===== src/rtl/ahb_lite_arbiter.sv =====
// Two-master AHB-Lite arbiter and bus mux in front of a single memory slave.
// Address-phase signals follow the current grant owner; HWDATA, HRESP and
// HREADY follow the data-phase owner. Round-robin arbitration happens only
// when the owner is IDLE, unlocked and the slave is ready, so a transfer or
// burst is never pre-empted.
module ahb_lite_arbiter #(
    parameter int ADDRWIDTH  = 32,
    parameter int DATAWIDTH  = 32,
    parameter int WAIT_LIMIT = 15
) (
    input  logic                 HCLK,
    input  logic                 HRESETn,
    // master 0 slave port
    input  logic [1:0]           M0_HTRANS,
    input  logic [ADDRWIDTH-1:0] M0_HADDR,
    input  logic                 M0_HWRITE,
    input  logic [2:0]           M0_HSIZE,
    input  logic [2:0]           M0_HBURST,
    input  logic [3:0]           M0_HPROT,
    input  logic                 M0_HMASTLOCK,
    input  logic [DATAWIDTH-1:0] M0_HWDATA,
    output logic                 M0_HREADY,
    output logic                 M0_HRESP,
    output logic [DATAWIDTH-1:0] M0_HRDATA,
    output logic                 M0_STARVE,
    // master 1 slave port
    input  logic [1:0]           M1_HTRANS,
    input  logic [ADDRWIDTH-1:0] M1_HADDR,
    input  logic                 M1_HWRITE,
    input  logic [2:0]           M1_HSIZE,
    input  logic [2:0]           M1_HBURST,
    input  logic [3:0]           M1_HPROT,
    input  logic                 M1_HMASTLOCK,
    input  logic [DATAWIDTH-1:0] M1_HWDATA,
    output logic                 M1_HREADY,
    output logic                 M1_HRESP,
    output logic [DATAWIDTH-1:0] M1_HRDATA,
    output logic                 M1_STARVE,
    // memory slave master port
    output logic                 S_HSEL,
    output logic [ADDRWIDTH-1:0] S_HADDR,
    output logic                 S_HWRITE,
    output logic [2:0]           S_HSIZE,
    output logic [2:0]           S_HBURST,
    output logic [3:0]           S_HPROT,
    output logic [1:0]           S_HTRANS,
    output logic                 S_HMASTLOCK,
    output logic [DATAWIDTH-1:0] S_HWDATA,
    output logic                 S_HREADY,
    input  logic                 S_HREADYOUT,
    input  logic                 S_HRESP,
    input  logic [DATAWIDTH-1:0] S_HRDATA
);

    localparam logic [1:0] HT_IDLE   = 2'b00;
    localparam logic [1:0] HT_NONSEQ = 2'b10;
    localparam logic [7:0] LIMIT     = 8'(WAIT_LIMIT);

    logic       grant_q, grant_d;
    logic       last_q, last_d;
    logic       dvalid_q, dvalid_d;
    logic       downer_q, downer_d;
    logic [7:0] wait0_q, wait0_d;
    logic [7:0] wait1_q, wait1_d;

    logic       req0, req1;
    logic [1:0] own_trans;
    logic       own_lock;
    logic       arb_pt;
    logic       m0_dphase, m1_dphase;
    logic       m0_ready, m1_ready;

    // Saturating stall-counter increment.
    function automatic logic [7:0] sat_inc(input logic [7:0] v);
        return (v == 8'hFF) ? v : v + 8'd1;
    endfunction

    assign req0      = (M0_HTRANS == HT_NONSEQ);
    assign req1      = (M1_HTRANS == HT_NONSEQ);
    assign own_trans = grant_q ? M1_HTRANS : M0_HTRANS;
    assign own_lock  = grant_q ? M1_HMASTLOCK : M0_HMASTLOCK;
    assign arb_pt    = S_HREADYOUT && (own_trans == HT_IDLE) && !own_lock;
    assign m0_dphase = dvalid_q && !downer_q;
    assign m1_dphase = dvalid_q && downer_q;

    // Address-phase mux: the slave sees only the grant owner's request.
    always_comb begin
        S_HADDR     = grant_q ? M1_HADDR     : M0_HADDR;
        S_HWRITE    = grant_q ? M1_HWRITE    : M0_HWRITE;
        S_HSIZE     = grant_q ? M1_HSIZE     : M0_HSIZE;
        S_HBURST    = grant_q ? M1_HBURST    : M0_HBURST;
        S_HPROT     = grant_q ? M1_HPROT     : M0_HPROT;
        S_HTRANS    = own_trans;
        S_HMASTLOCK = own_lock;
        S_HSEL      = (own_trans != HT_IDLE);
    end

    // Data-phase routing: write data, response and ready follow the data owner;
    // a master that is neither owner nor requesting sees an always-ready bus.
    always_comb begin
        S_HWDATA  = m1_dphase ? M1_HWDATA : M0_HWDATA;
        S_HREADY  = S_HREADYOUT;
        M0_HRDATA = S_HRDATA;
        M1_HRDATA = S_HRDATA;
        M0_HRESP  = m0_dphase ? S_HRESP : 1'b0;
        M1_HRESP  = m1_dphase ? S_HRESP : 1'b0;
        if (m0_dphase || !grant_q) m0_ready = S_HREADYOUT;
        else                       m0_ready = !req0;
        if (m1_dphase || grant_q)  m1_ready = S_HREADYOUT;
        else                       m1_ready = !req1;
        M0_HREADY = m0_ready;
        M1_HREADY = m1_ready;
        M0_STARVE = (wait0_q >= LIMIT);
        M1_STARVE = (wait1_q >= LIMIT);
    end

    // Round-robin grant decision, taken only at a transfer boundary.
    always_comb begin
        grant_d = grant_q;
        last_d  = last_q;
        if (arb_pt) begin
            if (req0 && req1) begin
                grant_d = !last_q;
                last_d  = !last_q;
            end else if (grant_q ? req0 : req1) begin
                grant_d = !grant_q;
                last_d  = !grant_q;
            end
        end
    end

    // Data-phase tracking advances only when the slave completes a phase.
    always_comb begin
        dvalid_d = dvalid_q;
        downer_d = downer_q;
        if (S_HREADYOUT) begin
            dvalid_d = own_trans[1];
            downer_d = grant_q;
        end
    end

    // Stall counters: count while requesting but held off, clear once ready.
    always_comb begin
        wait0_d = wait0_q;
        wait1_d = wait1_q;
        if (m0_ready)  wait0_d = 8'd0;
        else if (req0) wait0_d = sat_inc(wait0_q);
        if (m1_ready)  wait1_d = 8'd0;
        else if (req1) wait1_d = sat_inc(wait1_q);
    end

    // State registers; last resets to 1 so master 0 wins the first tie.
    always_ff @(posedge HCLK or negedge HRESETn) begin
        if (!HRESETn) begin
            grant_q  <= 1'b0;
            last_q   <= 1'b1;
            dvalid_q <= 1'b0;
            downer_q <= 1'b0;
            wait0_q  <= 8'd0;
            wait1_q  <= 8'd0;
        end else begin
            grant_q  <= grant_d;
            last_q   <= last_d;
            dvalid_q <= dvalid_d;
            downer_q <= downer_d;
            wait0_q  <= wait0_d;
            wait1_q  <= wait1_d;
        end
    end

endmodule

===== config.mk =====
export PLATFORM = ihp-sg13g2
export DESIGN_NAME = ahb_lite_arbiter
export DESIGN_NICKNAME = d
export VERILOG_FILES = /design/src/rtl/ahb_lite_arbiter.sv
export SDC_FILE = /design/constraint.sdc
export NUM_CORES = 1
export LEC_CHECK = 0
export ABC_AREA = 1
export BUFFER_PORTS_ARGS = -buffer_cell sg13g2_buf_2
export CORE_MARGIN = 20
export CORE_UTILIZATION = 35
export CTS_CLUSTER_DIAMETER = 50
export DETAILED_ROUTE_END_ITERATION = 7
export PLACE_DENSITY_LB_ADDON = 0.08
export SLEW_MARGIN = 20
export SYNTH_ARGS = -nofsm -noshare
export SYNTH_HDL_FRONTEND = slang
export SYNTH_SLANG_ARGS = --single-unit

===== constraint.sdc =====
create_clock -name HCLK -period 1.4 [get_ports HCLK]
set_input_delay 0.14 -clock HCLK [delete_from_list [all_inputs] [get_ports HCLK]]
set_output_delay 0.14 -clock HCLK [all_outputs]
set_load 0.03 [all_outputs]

==> results_dict.tcl, run 1 <==
set metrics [dict create \
    status "finished, final reports clean" \
    synthesis.instances 306 \
    totalWireLength_microns 17100 \
    holdCritPathClass "in2reg" \
    nWellTaps 0 \
    final.hold.worst_slack_ps 114 \
    critPathCaptureType "primary output" \
    power.combinational.fraction 0.686 \
    areaGrowthSynthToFinish_pct 48.7 \
    cts-root-to-sink-buffers 2 \
    use_metal4 0.00856 \
    leakage_dissipation_nw 344 \
    netlist-cell-type-count 22 \
    holdBufCountCts 0 \
    worst_pin_slew_ps 236 \
    yosys_warnings 1 \
    r2r.worst_path.cells 9 \
    cts.sink_count 20 \
    clock_insertion_delay_at_the_later_pin_of_the_skew_report_ps 190 \
    finalNetCount 696 \
    syn_nets 498 \
    crit-reg2reg-capture "wait0_q[1]" \
    grt_pass1_vias 2910 \
    detail_route.first_pass.iterations 4 \
    setup.worst_path.end "S_HADDR[23]" \
    powerDensity_nw_per_um2 632 \
    utilization 0.548 \
    cts_buffers 5 \
    critPathRequiredTime_ps 1260 \
    stdcell_count 502 \
    sequentialPowerShare 0.245 \
    chipWidth_microns 147 \
    grt_pass1_wl_microns 23300 \
    antennaDiodeCount 0 \
    route.detailed.drc 0 \
    synthesized_area_divided_by_synthesized_cell_count_sq_um 13.1 \
    timing.fmax_ghz 0.756 \
    metal3_usage 0.175 \
    floorplan.core_area_sq_um 10900 \
    h_tree_depth 2 \
    setup_tns_ps 0 \
    drtAntennaViolNets 0 \
    route.detailed.vias_per_inst 5.41 \
    synth.yosys.seq_area_share 0.244 \
    cell_count_after_placement 497 \
    port_buffers 245 \
    rows 27 \
    clock_tree_from_tritoncts "built" \
    min_period_over_period 0.945 \
    max-cap-violations 0 \
    cts_root_buffer "buf_4" \
    final.setup_skew_ps 1.40 \
    total_switching_power_w 0.00159 \
    postCtsSetupRepairBufs 0 \
    clkPwrFrac 0.069 \
    total_power_w 0.00377 \
    die_height_microns 147 \
    grt_start_max_net_pins 9 \
    timing.final.setup_violations 0 \
    grt.overflow.total 0 \
    maxSlewHeadroom 0.906 \
    crit_path_start "grant_q" \
    path_class "reg2out" \
    final_layout_size_suffix_gt1_frac 0.522 \
    avgRoutedWirePerCell_microns 34.0 \
    num_vias 2715 \
    min_cycle_time_layout_ps 1320 \
    grt_antenna_before_repair 0 \
    effective_utilization_at_floorplan 0.369 \
    internal_power_w 0.00218 \
    worst_ir_drop_vdd_uv 5590 \
    critical_path.max_fanout 8 \
    io_pins 342 \
    groute.usage.overall 0.103 \
    hold_viol_final 0 \
    syn_area_sq_um 4010 \
    postSynthRegisterBits 20 \
    crit_arrival_ps 1180 \
    die_area_sq_um 21600 \
    timing.rr.start "wait0_q[0]" \
    gr_layer_usage_metal2 0.234 \
    finalWeightedCongestion 0.683 \
    drt_iter0_markers 109 \
    rsz0062_at_grt "no" \
    final-max-slew-violation-count 0 \
    number_of_max_fanout_violations_in_the_final_report 0 \
    clk_pin_slew_worst_paths_ps 40 \
    worstSetupStartpointType "register" \
    detailed_place_hpwl_microns 15500 \
    swShare 0.421 \
    timing.reg2reg.setup_slack_ps 250 \
    busiest_layer "Metal2" \
]
-- per-stage QoR --
| step | instance area, sq um | setup WS [ps] |
|---|---|---|
| after global placement | 5880 | 258 |
| after CTS | 5950 | 33.0 |
| after global routing | 5960 | 11.1 |
| after floorplan | 4010 | 222 |
| final | 5960 | 77.1 |
| after detailed placement | 5880 | 248 |
-- repair_timing --
item                                   CTS  global route
resized for setup                        0             3
endpoints found under the hold margin    0             0
setup endpoints to repair                0            15
-- cells in the mapped netlist, drive strengths merged --
library cell,n,area share
nand2,33,0.062
nand3,15,0.034
xor2,2,0.0072
xnor2,2,0.0072
nand3b,2,0.0063
o21ai,7,0.016
inv,22,0.030
dfrbpq,20,0.24
or2,1,0.0023
buf,75,0.14
nand4,6,0.016
nor2,20,0.036
and2,2,0.0045
a21oi,12,0.027
nor2b,3,0.0068
nand2b,1,0.0023
mux2,76,0.34
nor3,7,0.018
-- kinds of logic (layout without fill, tap and decap cells) --
logic type | count (synthesis) | count (layout) | synth area share
buffers and inverters | 97 | 293 | 0.167
AND/OR/NAND/NOR | 90 | 90 | 0.188
multiplexers | 76 | 76 | 0.344
flip-flops | 20 | 20 | 0.244
AO/OA/AOI/OAI | 19 | 19 | 0.0430
XOR/XNOR | 4 | 4 | 0.0145
-- placed cells by master (no fill, tap or decap), drive strengths merged --
cell type,Yosys,routed
nand4,6,6
nor3,7,7
nand2,33,33
mux2,76,76
nand2b,1,1
o21ai,7,7
or2,1,1
xor2,2,2
nand3b,2,2
dfrbpq,20,20
a21oi,12,12
and2,2,2
xnor2,2,2
buf,75,271
nand3,15,15
nor2,20,20
nor2b,3,3
inv,22,22
-- power by group through the flow --
| stage | Sequential (W) | Combinational, W | Clock [W] |
|---|---|---|---|
| after floorplan | 0.000906 | 0.00182 | 0 |
| after global placement | 0.000932 | 0.00256 | 0 |
| after detailed placement | 0.000932 | 0.00257 | 0 |
| after CTS | 0.000922 | 0.00258 | 0.000270 |
| after global routing | 0.000932 | 0.00271 | 0.000291 |
| final | 0.000924 | 0.00258 | 0.000261 |
-- state kept, by name (all words and copies together), names as in the netlist --
| signal | flops |
|---|---|
| wait0_q | 8 |
| last_q | 1 |
| dvalid_q | 1 |
| grant_q | 1 |
| wait1_q | 8 |
| downer_q | 1 |
-- cell type report --
type | count | area [sq um]
Timing Repair Buffer | 266 | 2420
Fill cell | 658 | 4910
Sequential cell | 20 | 980
Clock buffer | 5 | 72.6
Inverter | 22 | 122
Multi-Input combinational cell | 189 | 2370
-- routing by layer --
metal,routed length (microns),vias to the layer above
Metal2,8620,1286
Metal1,-,1366
Metal5,45,-
Metal4,373,2
Metal3,8010,61
-- worst max-delay path, cell delays in order (launching register included) --
cell	delay, ps
dfrbpq_1	270
buf_8	130
buf_8	80
buf_1	190
mux2_1	210
buf_2	120
-- worst min path at each step --
stage / startpoint / to / cells past startpoint
floorplan: S_HREADYOUT / downer_q / 1
global placement: S_HRDATA[16] / M0_HRDATA[16] / 0
detailed placement: S_HRDATA[16] / M0_HRDATA[16] / 0
CTS: S_HREADYOUT / downer_q / 2
global route: S_HREADYOUT / downer_q / 2
finish: S_HREADYOUT / downer_q / 2
Power figures use the tool's default switching activity.
==> inputs of run 2 (changes only) <==
Settings changed: BUFFER_PORTS_ARGS -buffer_cell sg13g2_buf_2 to default, CORE_UTILIZATION 35 to 65, DONT_BUFFER_PORTS from default to 1, PLACE_DENSITY from default to 0.82, PLACE_DENSITY_LB_ADDON 0.08 to default, TNS_END_PERCENT from default to 50.
==> run 2 against run 1 <==
Net effect: worst hold slack got worse by 87 ps; largest cell class is now multi-input gates; total power shrank 15%; critical path depth fell by 1; sequential share of layout area is 9.7 points higher; die area fell by 35%; largest power group unchanged; clock power shrank 2%; utilization rose by 8.6 points; fmax shrank 0.89%; sequential cell count stayed put; non-clock buffer count shrank 244.
==> results_dict.tcl, run 2 (synthesis results as in run 1) <==
set metrics [dict create \
    clk_pin_slew_worst_paths_ps 40 \
    critical_path.max_fanout 8 \
    num_vias 2007 \
    mostFrequentLayoutCells "mux2_1 (75), nand2_1 (30), inv_1 (21)" \
    routed-wl-metal3_microns 6390 \
    final-seq-area_sq_um 980 \
    post-route-cell-area_sq_um 3750 \
    worst_ir_drop_vdd_uv 5780 \
    max-cap-violations 0 \
    grt_start_max_net_pins 21 \
    chipWidth_microns 119 \
    holdCritPathClass "in2reg" \
    grt_pass1_vias 1975 \
    wl_metal4_microns 766 \
    cts.sink_count 20 \
    groute.usage.overall 0.127 \
    hold_viol_final 0 \
    route.detailed.vias_per_inst 7.78 \
    layout_top_registers "wait0_q x8, wait1_q x8" \
    cell_area_reported_after_detailed_placement_sq_um 3670 \
    clock_tree_from_tritoncts "built" \
    status "finished, final reports clean" \
    worstSetupStartpointType "register" \
    die_area_sq_um 14100 \
    final_layout_size_suffix_gt1_frac 0.0775 \
    grt_pass1_wl_microns 18500 \
    route.detailed.drc 0 \
    die_height_microns 119 \
    finalNetCount 452 \
    port_buffers 0 \
    totalWireLength_microns 13600 \
    critPathCaptureType "primary output" \
    timing.fmax_ghz 0.749 \
    number_of_max_fanout_violations_in_the_final_report 0 \
    h_tree_depth 2 \
    cts-root-to-sink-buffers 2 \
    worst_setup_timing_slack_at_the_placement_stage_ps 195 \
    drt_iter0_markers 90 \
    leakage_dissipation_nw 156 \
    final.hold.worst_slack_ps 27.0 \
    final-max-slew-violation-count 0 \
    antennaDiodeCount 0 \
    floorplan.core_area_sq_um 5910 \
    clock_insertion_delay_at_the_later_pin_of_the_skew_report_ps 190 \
    areaGrowthSynthToFinish_pct -6.43 \
    min_cycle_time_layout_ps 1330 \
    detailed_place_hpwl_microns 12300 \
    grt.overflow.total 0 \
    drtAntennaViolNets 0 \
    avgRoutedWirePerCell_microns 52.5 \
    path_class "reg2out" \
    finalWeightedCongestion 0.768 \
    detail_route.first_pass.iterations 4 \
    r2r.worst_path.cells 9 \
    io_pins 342 \
    timing.final.setup_violations 0 \
    worst_pin_slew_ps 480 \
    crit_arrival_ps 1190 \
    nWellTaps 0 \
    multi_input_area_sq_um 2370 \
    worst_slack_ps 65.3 \
    critPathRequiredTime_ps 1260 \
    final.setup_skew_ps 5.15 \
    metal2Wirelength_microns 6300 \
    utilization 0.634 \
    holdBufCountCts 0 \
    powerDensity_nw_per_um2 852 \
    final.fill_count 300 \
    maxSlewHeadroom 0.809 \
    rsz0062_at_grt "no" \
    layout.cells.most_common "mux2_1" \
    cts_buffers 5 \
    min_delay_path_depth 1 \
    min_period_over_period 0.953 \
    setup_tns_ps 0 \
    routed.top_layer "Metal5" \
    grt_antenna_before_repair 0 \
    effective_utilization_at_floorplan 0.678 \
    cts_root_buffer "buf_4" \
    rows 20 \
]
## run 2: cell types whose count changed in the layout (fill, tap and decap cells not counted), sizes merged
cell  previous run  this run
buf            271        27
## run 2: path summary, 6_finish.rpt
path / startpoint / slack, ps / endpoint
setup / recovery: grant_q / 70 / S_HADDR[13]
hold / removal: S_HREADYOUT / 30 / downer_q
setup reg to reg: wait0_q[0] / 200 / wait0_q[3]
hold reg to reg: wait1_q[7] / 310 / wait1_q[7]
max in group asynchronous: HRESETn / 1330 / wait0_q[6]
min in group asynchronous: HRESETn / 50 / wait1_q[2]
## run 2: final cells by class
type,instances,share of cell area
multi-input cells,189,0.631
flip-flops and latches,20,0.261
repair buffers,22,0.0561
inverters,22,0.0324
clock buffers,5,0.0193
## run 2: worst max-delay path, cell delays in order (launching register included)
cell	delay [ps]
dfrbpq_1	250
buf_2	160
buf_1	170
buf_4	160
mux2_1	260
## run 2: power breakdown
group          internal [W]  switching [W]  total (W)
clock network      0.000131       0.000124   0.000255
registers          0.000871      0.0000482   0.000920
logic              0.000765        0.00126    0.00202
total               0.00177        0.00143    0.00320
## run 2: stage by stage
stage / power, W / cells
2_1_floorplan: 0.00272 / 306
3_3_place_gp: 0.00292 / 253
3_5_place_dp: 0.00293 / 253
4_1_cts: 0.00320 / 258
6_report: 0.00320 / 258
5_1_grt: 0.00334 / 258
## run 2: what timing repair did
action                                  4_1_cts  5_1_grt
setup buffers                                 0        0
endpoints found under the setup margin        0       27
resized for setup                             0        4
## run 2: metal layers
layer | global-route usage | up-vias
Metal5 | 0.00491 | -
Metal4 | 0.0247 | 8
Metal3 | 0.199 | 129
Metal2 | 0.296 | 986
Metal1 | - | 884
==> inputs of run 3 (changes only) <==
==> constraint.sdc (replaced) <==
create_clock -name HCLK -period 1.4 [get_ports HCLK]
set_input_delay 0.14 -clock HCLK [delete_from_list [all_inputs] [get_ports HCLK]]
set_output_delay 0.14 -clock HCLK [all_outputs]
set_load 0.01 [all_outputs]
==> run 3 against run 2 <==
Net effect: sequential cell count did not move; setup slack improved by 29 ps; critical path depth rose by 1; non-clock buffer count unchanged; fmax rose by 2.2%; sequential power about the same; register-to-register slack improved by 50 ps; cell count unchanged; clock skew fell by 2.0 ps; global-route usage is 0.14 points lower; die area did not move; largest cell class unchanged; highest routed layer unchanged.
==> results_dict.tcl, run 3 (synthesis results as in run 1) <==
set metrics [dict create \
    final.setup_skew_ps 3.18 \
    postCtsSetupRepairBufs 0 \
    total_power_w 0.00270 \
    areaGrowthSynthToFinish_pct -6.74 \
    sequentialPowerShare 0.341 \
    number_of_max_fanout_violations_in_the_final_report 0 \
    finalWeightedCongestion 0.765 \
    antennaDiodeCount 0 \
    timing.fmax_ghz 0.766 \
    critPathRequiredTime_ps 1260 \
    powerDensity_nw_per_um2 722 \
    grt_pass1_wl_microns 18300 \
    routed-wl-metal3_microns 6210 \
    worstSetupStartpointType "register" \
    grt_antenna_before_repair 0 \
    layout_top_registers "wait0_q x8, wait1_q x8" \
    min_period_over_period 0.933 \
    path_class "reg2out" \
    h_tree_depth 2 \
    metal2Wirelength_microns 6150 \
    maxSlewHeadroom 0.903 \
    wl_metal4_microns 877 \
    layout.cells.most_common "mux2_1" \
    grt_start_max_net_pins 21 \
    die_area_sq_um 14100 \
    route.detailed.drc 0 \
    timing.final.setup_violations 0 \
    cts_root_buffer "buf_4" \
    cts_resized 0 \
    leakage_dissipation_nw 156 \
    port_buffers 0 \
    crit_arrival_ps 1170 \
    clock_tree_from_tritoncts "built" \
    grt_pass1_vias 1993 \
    setup_tns_ps 0 \
    clock_insertion_delay_at_the_later_pin_of_the_skew_report_ps 190 \
    internal_power_w 0.00175 \
    hold_viol_final 0 \
    worst_pin_slew_ps 243 \
    io_pins 342 \
    critPathCaptureType "primary output" \
    worst_ir_drop_vdd_uv 10600 \
    cts-root-to-sink-buffers 2 \
    nWellTaps 0 \
    drtAntennaViolNets 0 \
    critical_path.max_fanout 8 \
    floorplan.core_area_sq_um 5910 \
    max-cap-violations 0 \
    power.combinational.fraction 0.566 \
    rows 20 \
    mostFrequentLayoutCells "mux2_1 (76), nand2_1 (30), inv_1 (21)" \
    avgRoutedWirePerCell_microns 51.9 \
    worst_setup_timing_slack_at_the_placement_stage_ps 258 \
    holdCritPathClass "in2reg" \
    totalWireLength_microns 13400 \
    min_cycle_time_layout_ps 1310 \
    worst_slack_ps 94.1 \
    num_vias 1918 \
    clkPwrFrac 0.093 \
    detail_route.first_pass.iterations 4 \
    chipWidth_microns 119 \
    swShare 0.352 \
    utilization 0.632 \
    route.detailed.vias_per_inst 7.43 \
    rsz0062_at_grt "no" \
    final_layout_size_suffix_gt1_frac 0.0620 \
    effective_utilization_at_floorplan 0.678 \
    detailed_place_hpwl_microns 12200 \
    finalNetCount 452 \
    final-max-slew-violation-count 0 \
    total_switching_power_w 0.000950 \
    grt.overflow.total 0 \
    drt_iter0_markers 79 \
    clk_pin_slew_worst_paths_ps 40 \
    cts_buffers 5 \
    groute.usage.overall 0.126 \
    status "finished, final reports clean" \
    holdBufCountCts 0 \
    die_height_microns 119 \
    cts.sink_count 20 \
]
-- run 3: area by class of cell --
type	count	area (sq um)
timing repair buffer	22	200
inverter	22	122
clock buffer	5	72.6
sequential	20	980
fill	309	2180
multi-input combinational	189	2370
-- run 3: worst paths after layout --
check                            start          end  slack (ps)  depth (start not counted)
max                            grant_q  S_HADDR[28]          90                          5
min                        S_HREADYOUT     downer_q          30                          1
max reg2reg                 wait0_q[0]   wait0_q[5]         250                          9
min reg2reg                     last_q       last_q         310                          2
max in group asynchronous      HRESETn      grant_q        1330                          0
min in group asynchronous      HRESETn   wait1_q[2]          50                          0
-- run 3: metal layers --
| metal | share of wire | global-route usage | vias to the layer above |
|---|---|---|---|
| Metal3 | 0.46 | 0.193 | 116 |
| Metal2 | 0.46 | 0.294 | 907 |
| Metal1 | - | - | 883 |
| Metal5 | 0.012 | 0.00595 | - |
| Metal4 | 0.065 | 0.0267 | 12 |
-- run 3: power groups by stage --
| stage | sequential [W] | clock [W] | combinational, W |
|---|---|---|---|
| global placement | 0.000925 | 0 | 0.00152 |
| floorplan | 0.000906 | 0 | 0.00126 |
| finish | 0.000921 | 0.000252 | 0.00153 |
| global route | 0.000929 | 0.000284 | 0.00163 |
| CTS | 0.000920 | 0.000264 | 0.00154 |
| detailed placement | 0.000928 | 0 | 0.00153 |
-- run 3: metrics by stage --
stage	hold slack, ps	cell area (sq um)	instances
global placement	223	3660	253
detailed placement	230	3660	253
floorplan	212	4010	306
finish	31.0	3740	258
CTS	28.8	3740	258
global route	25.9	3740	258
-- run 3: worst max-delay path, stage by stage, from the launching register on --
cell	delay, ps
dfrbpq_1	250
buf_1	140
buf_8	100
buf_2	140
buf_1	140
mux2_1	220
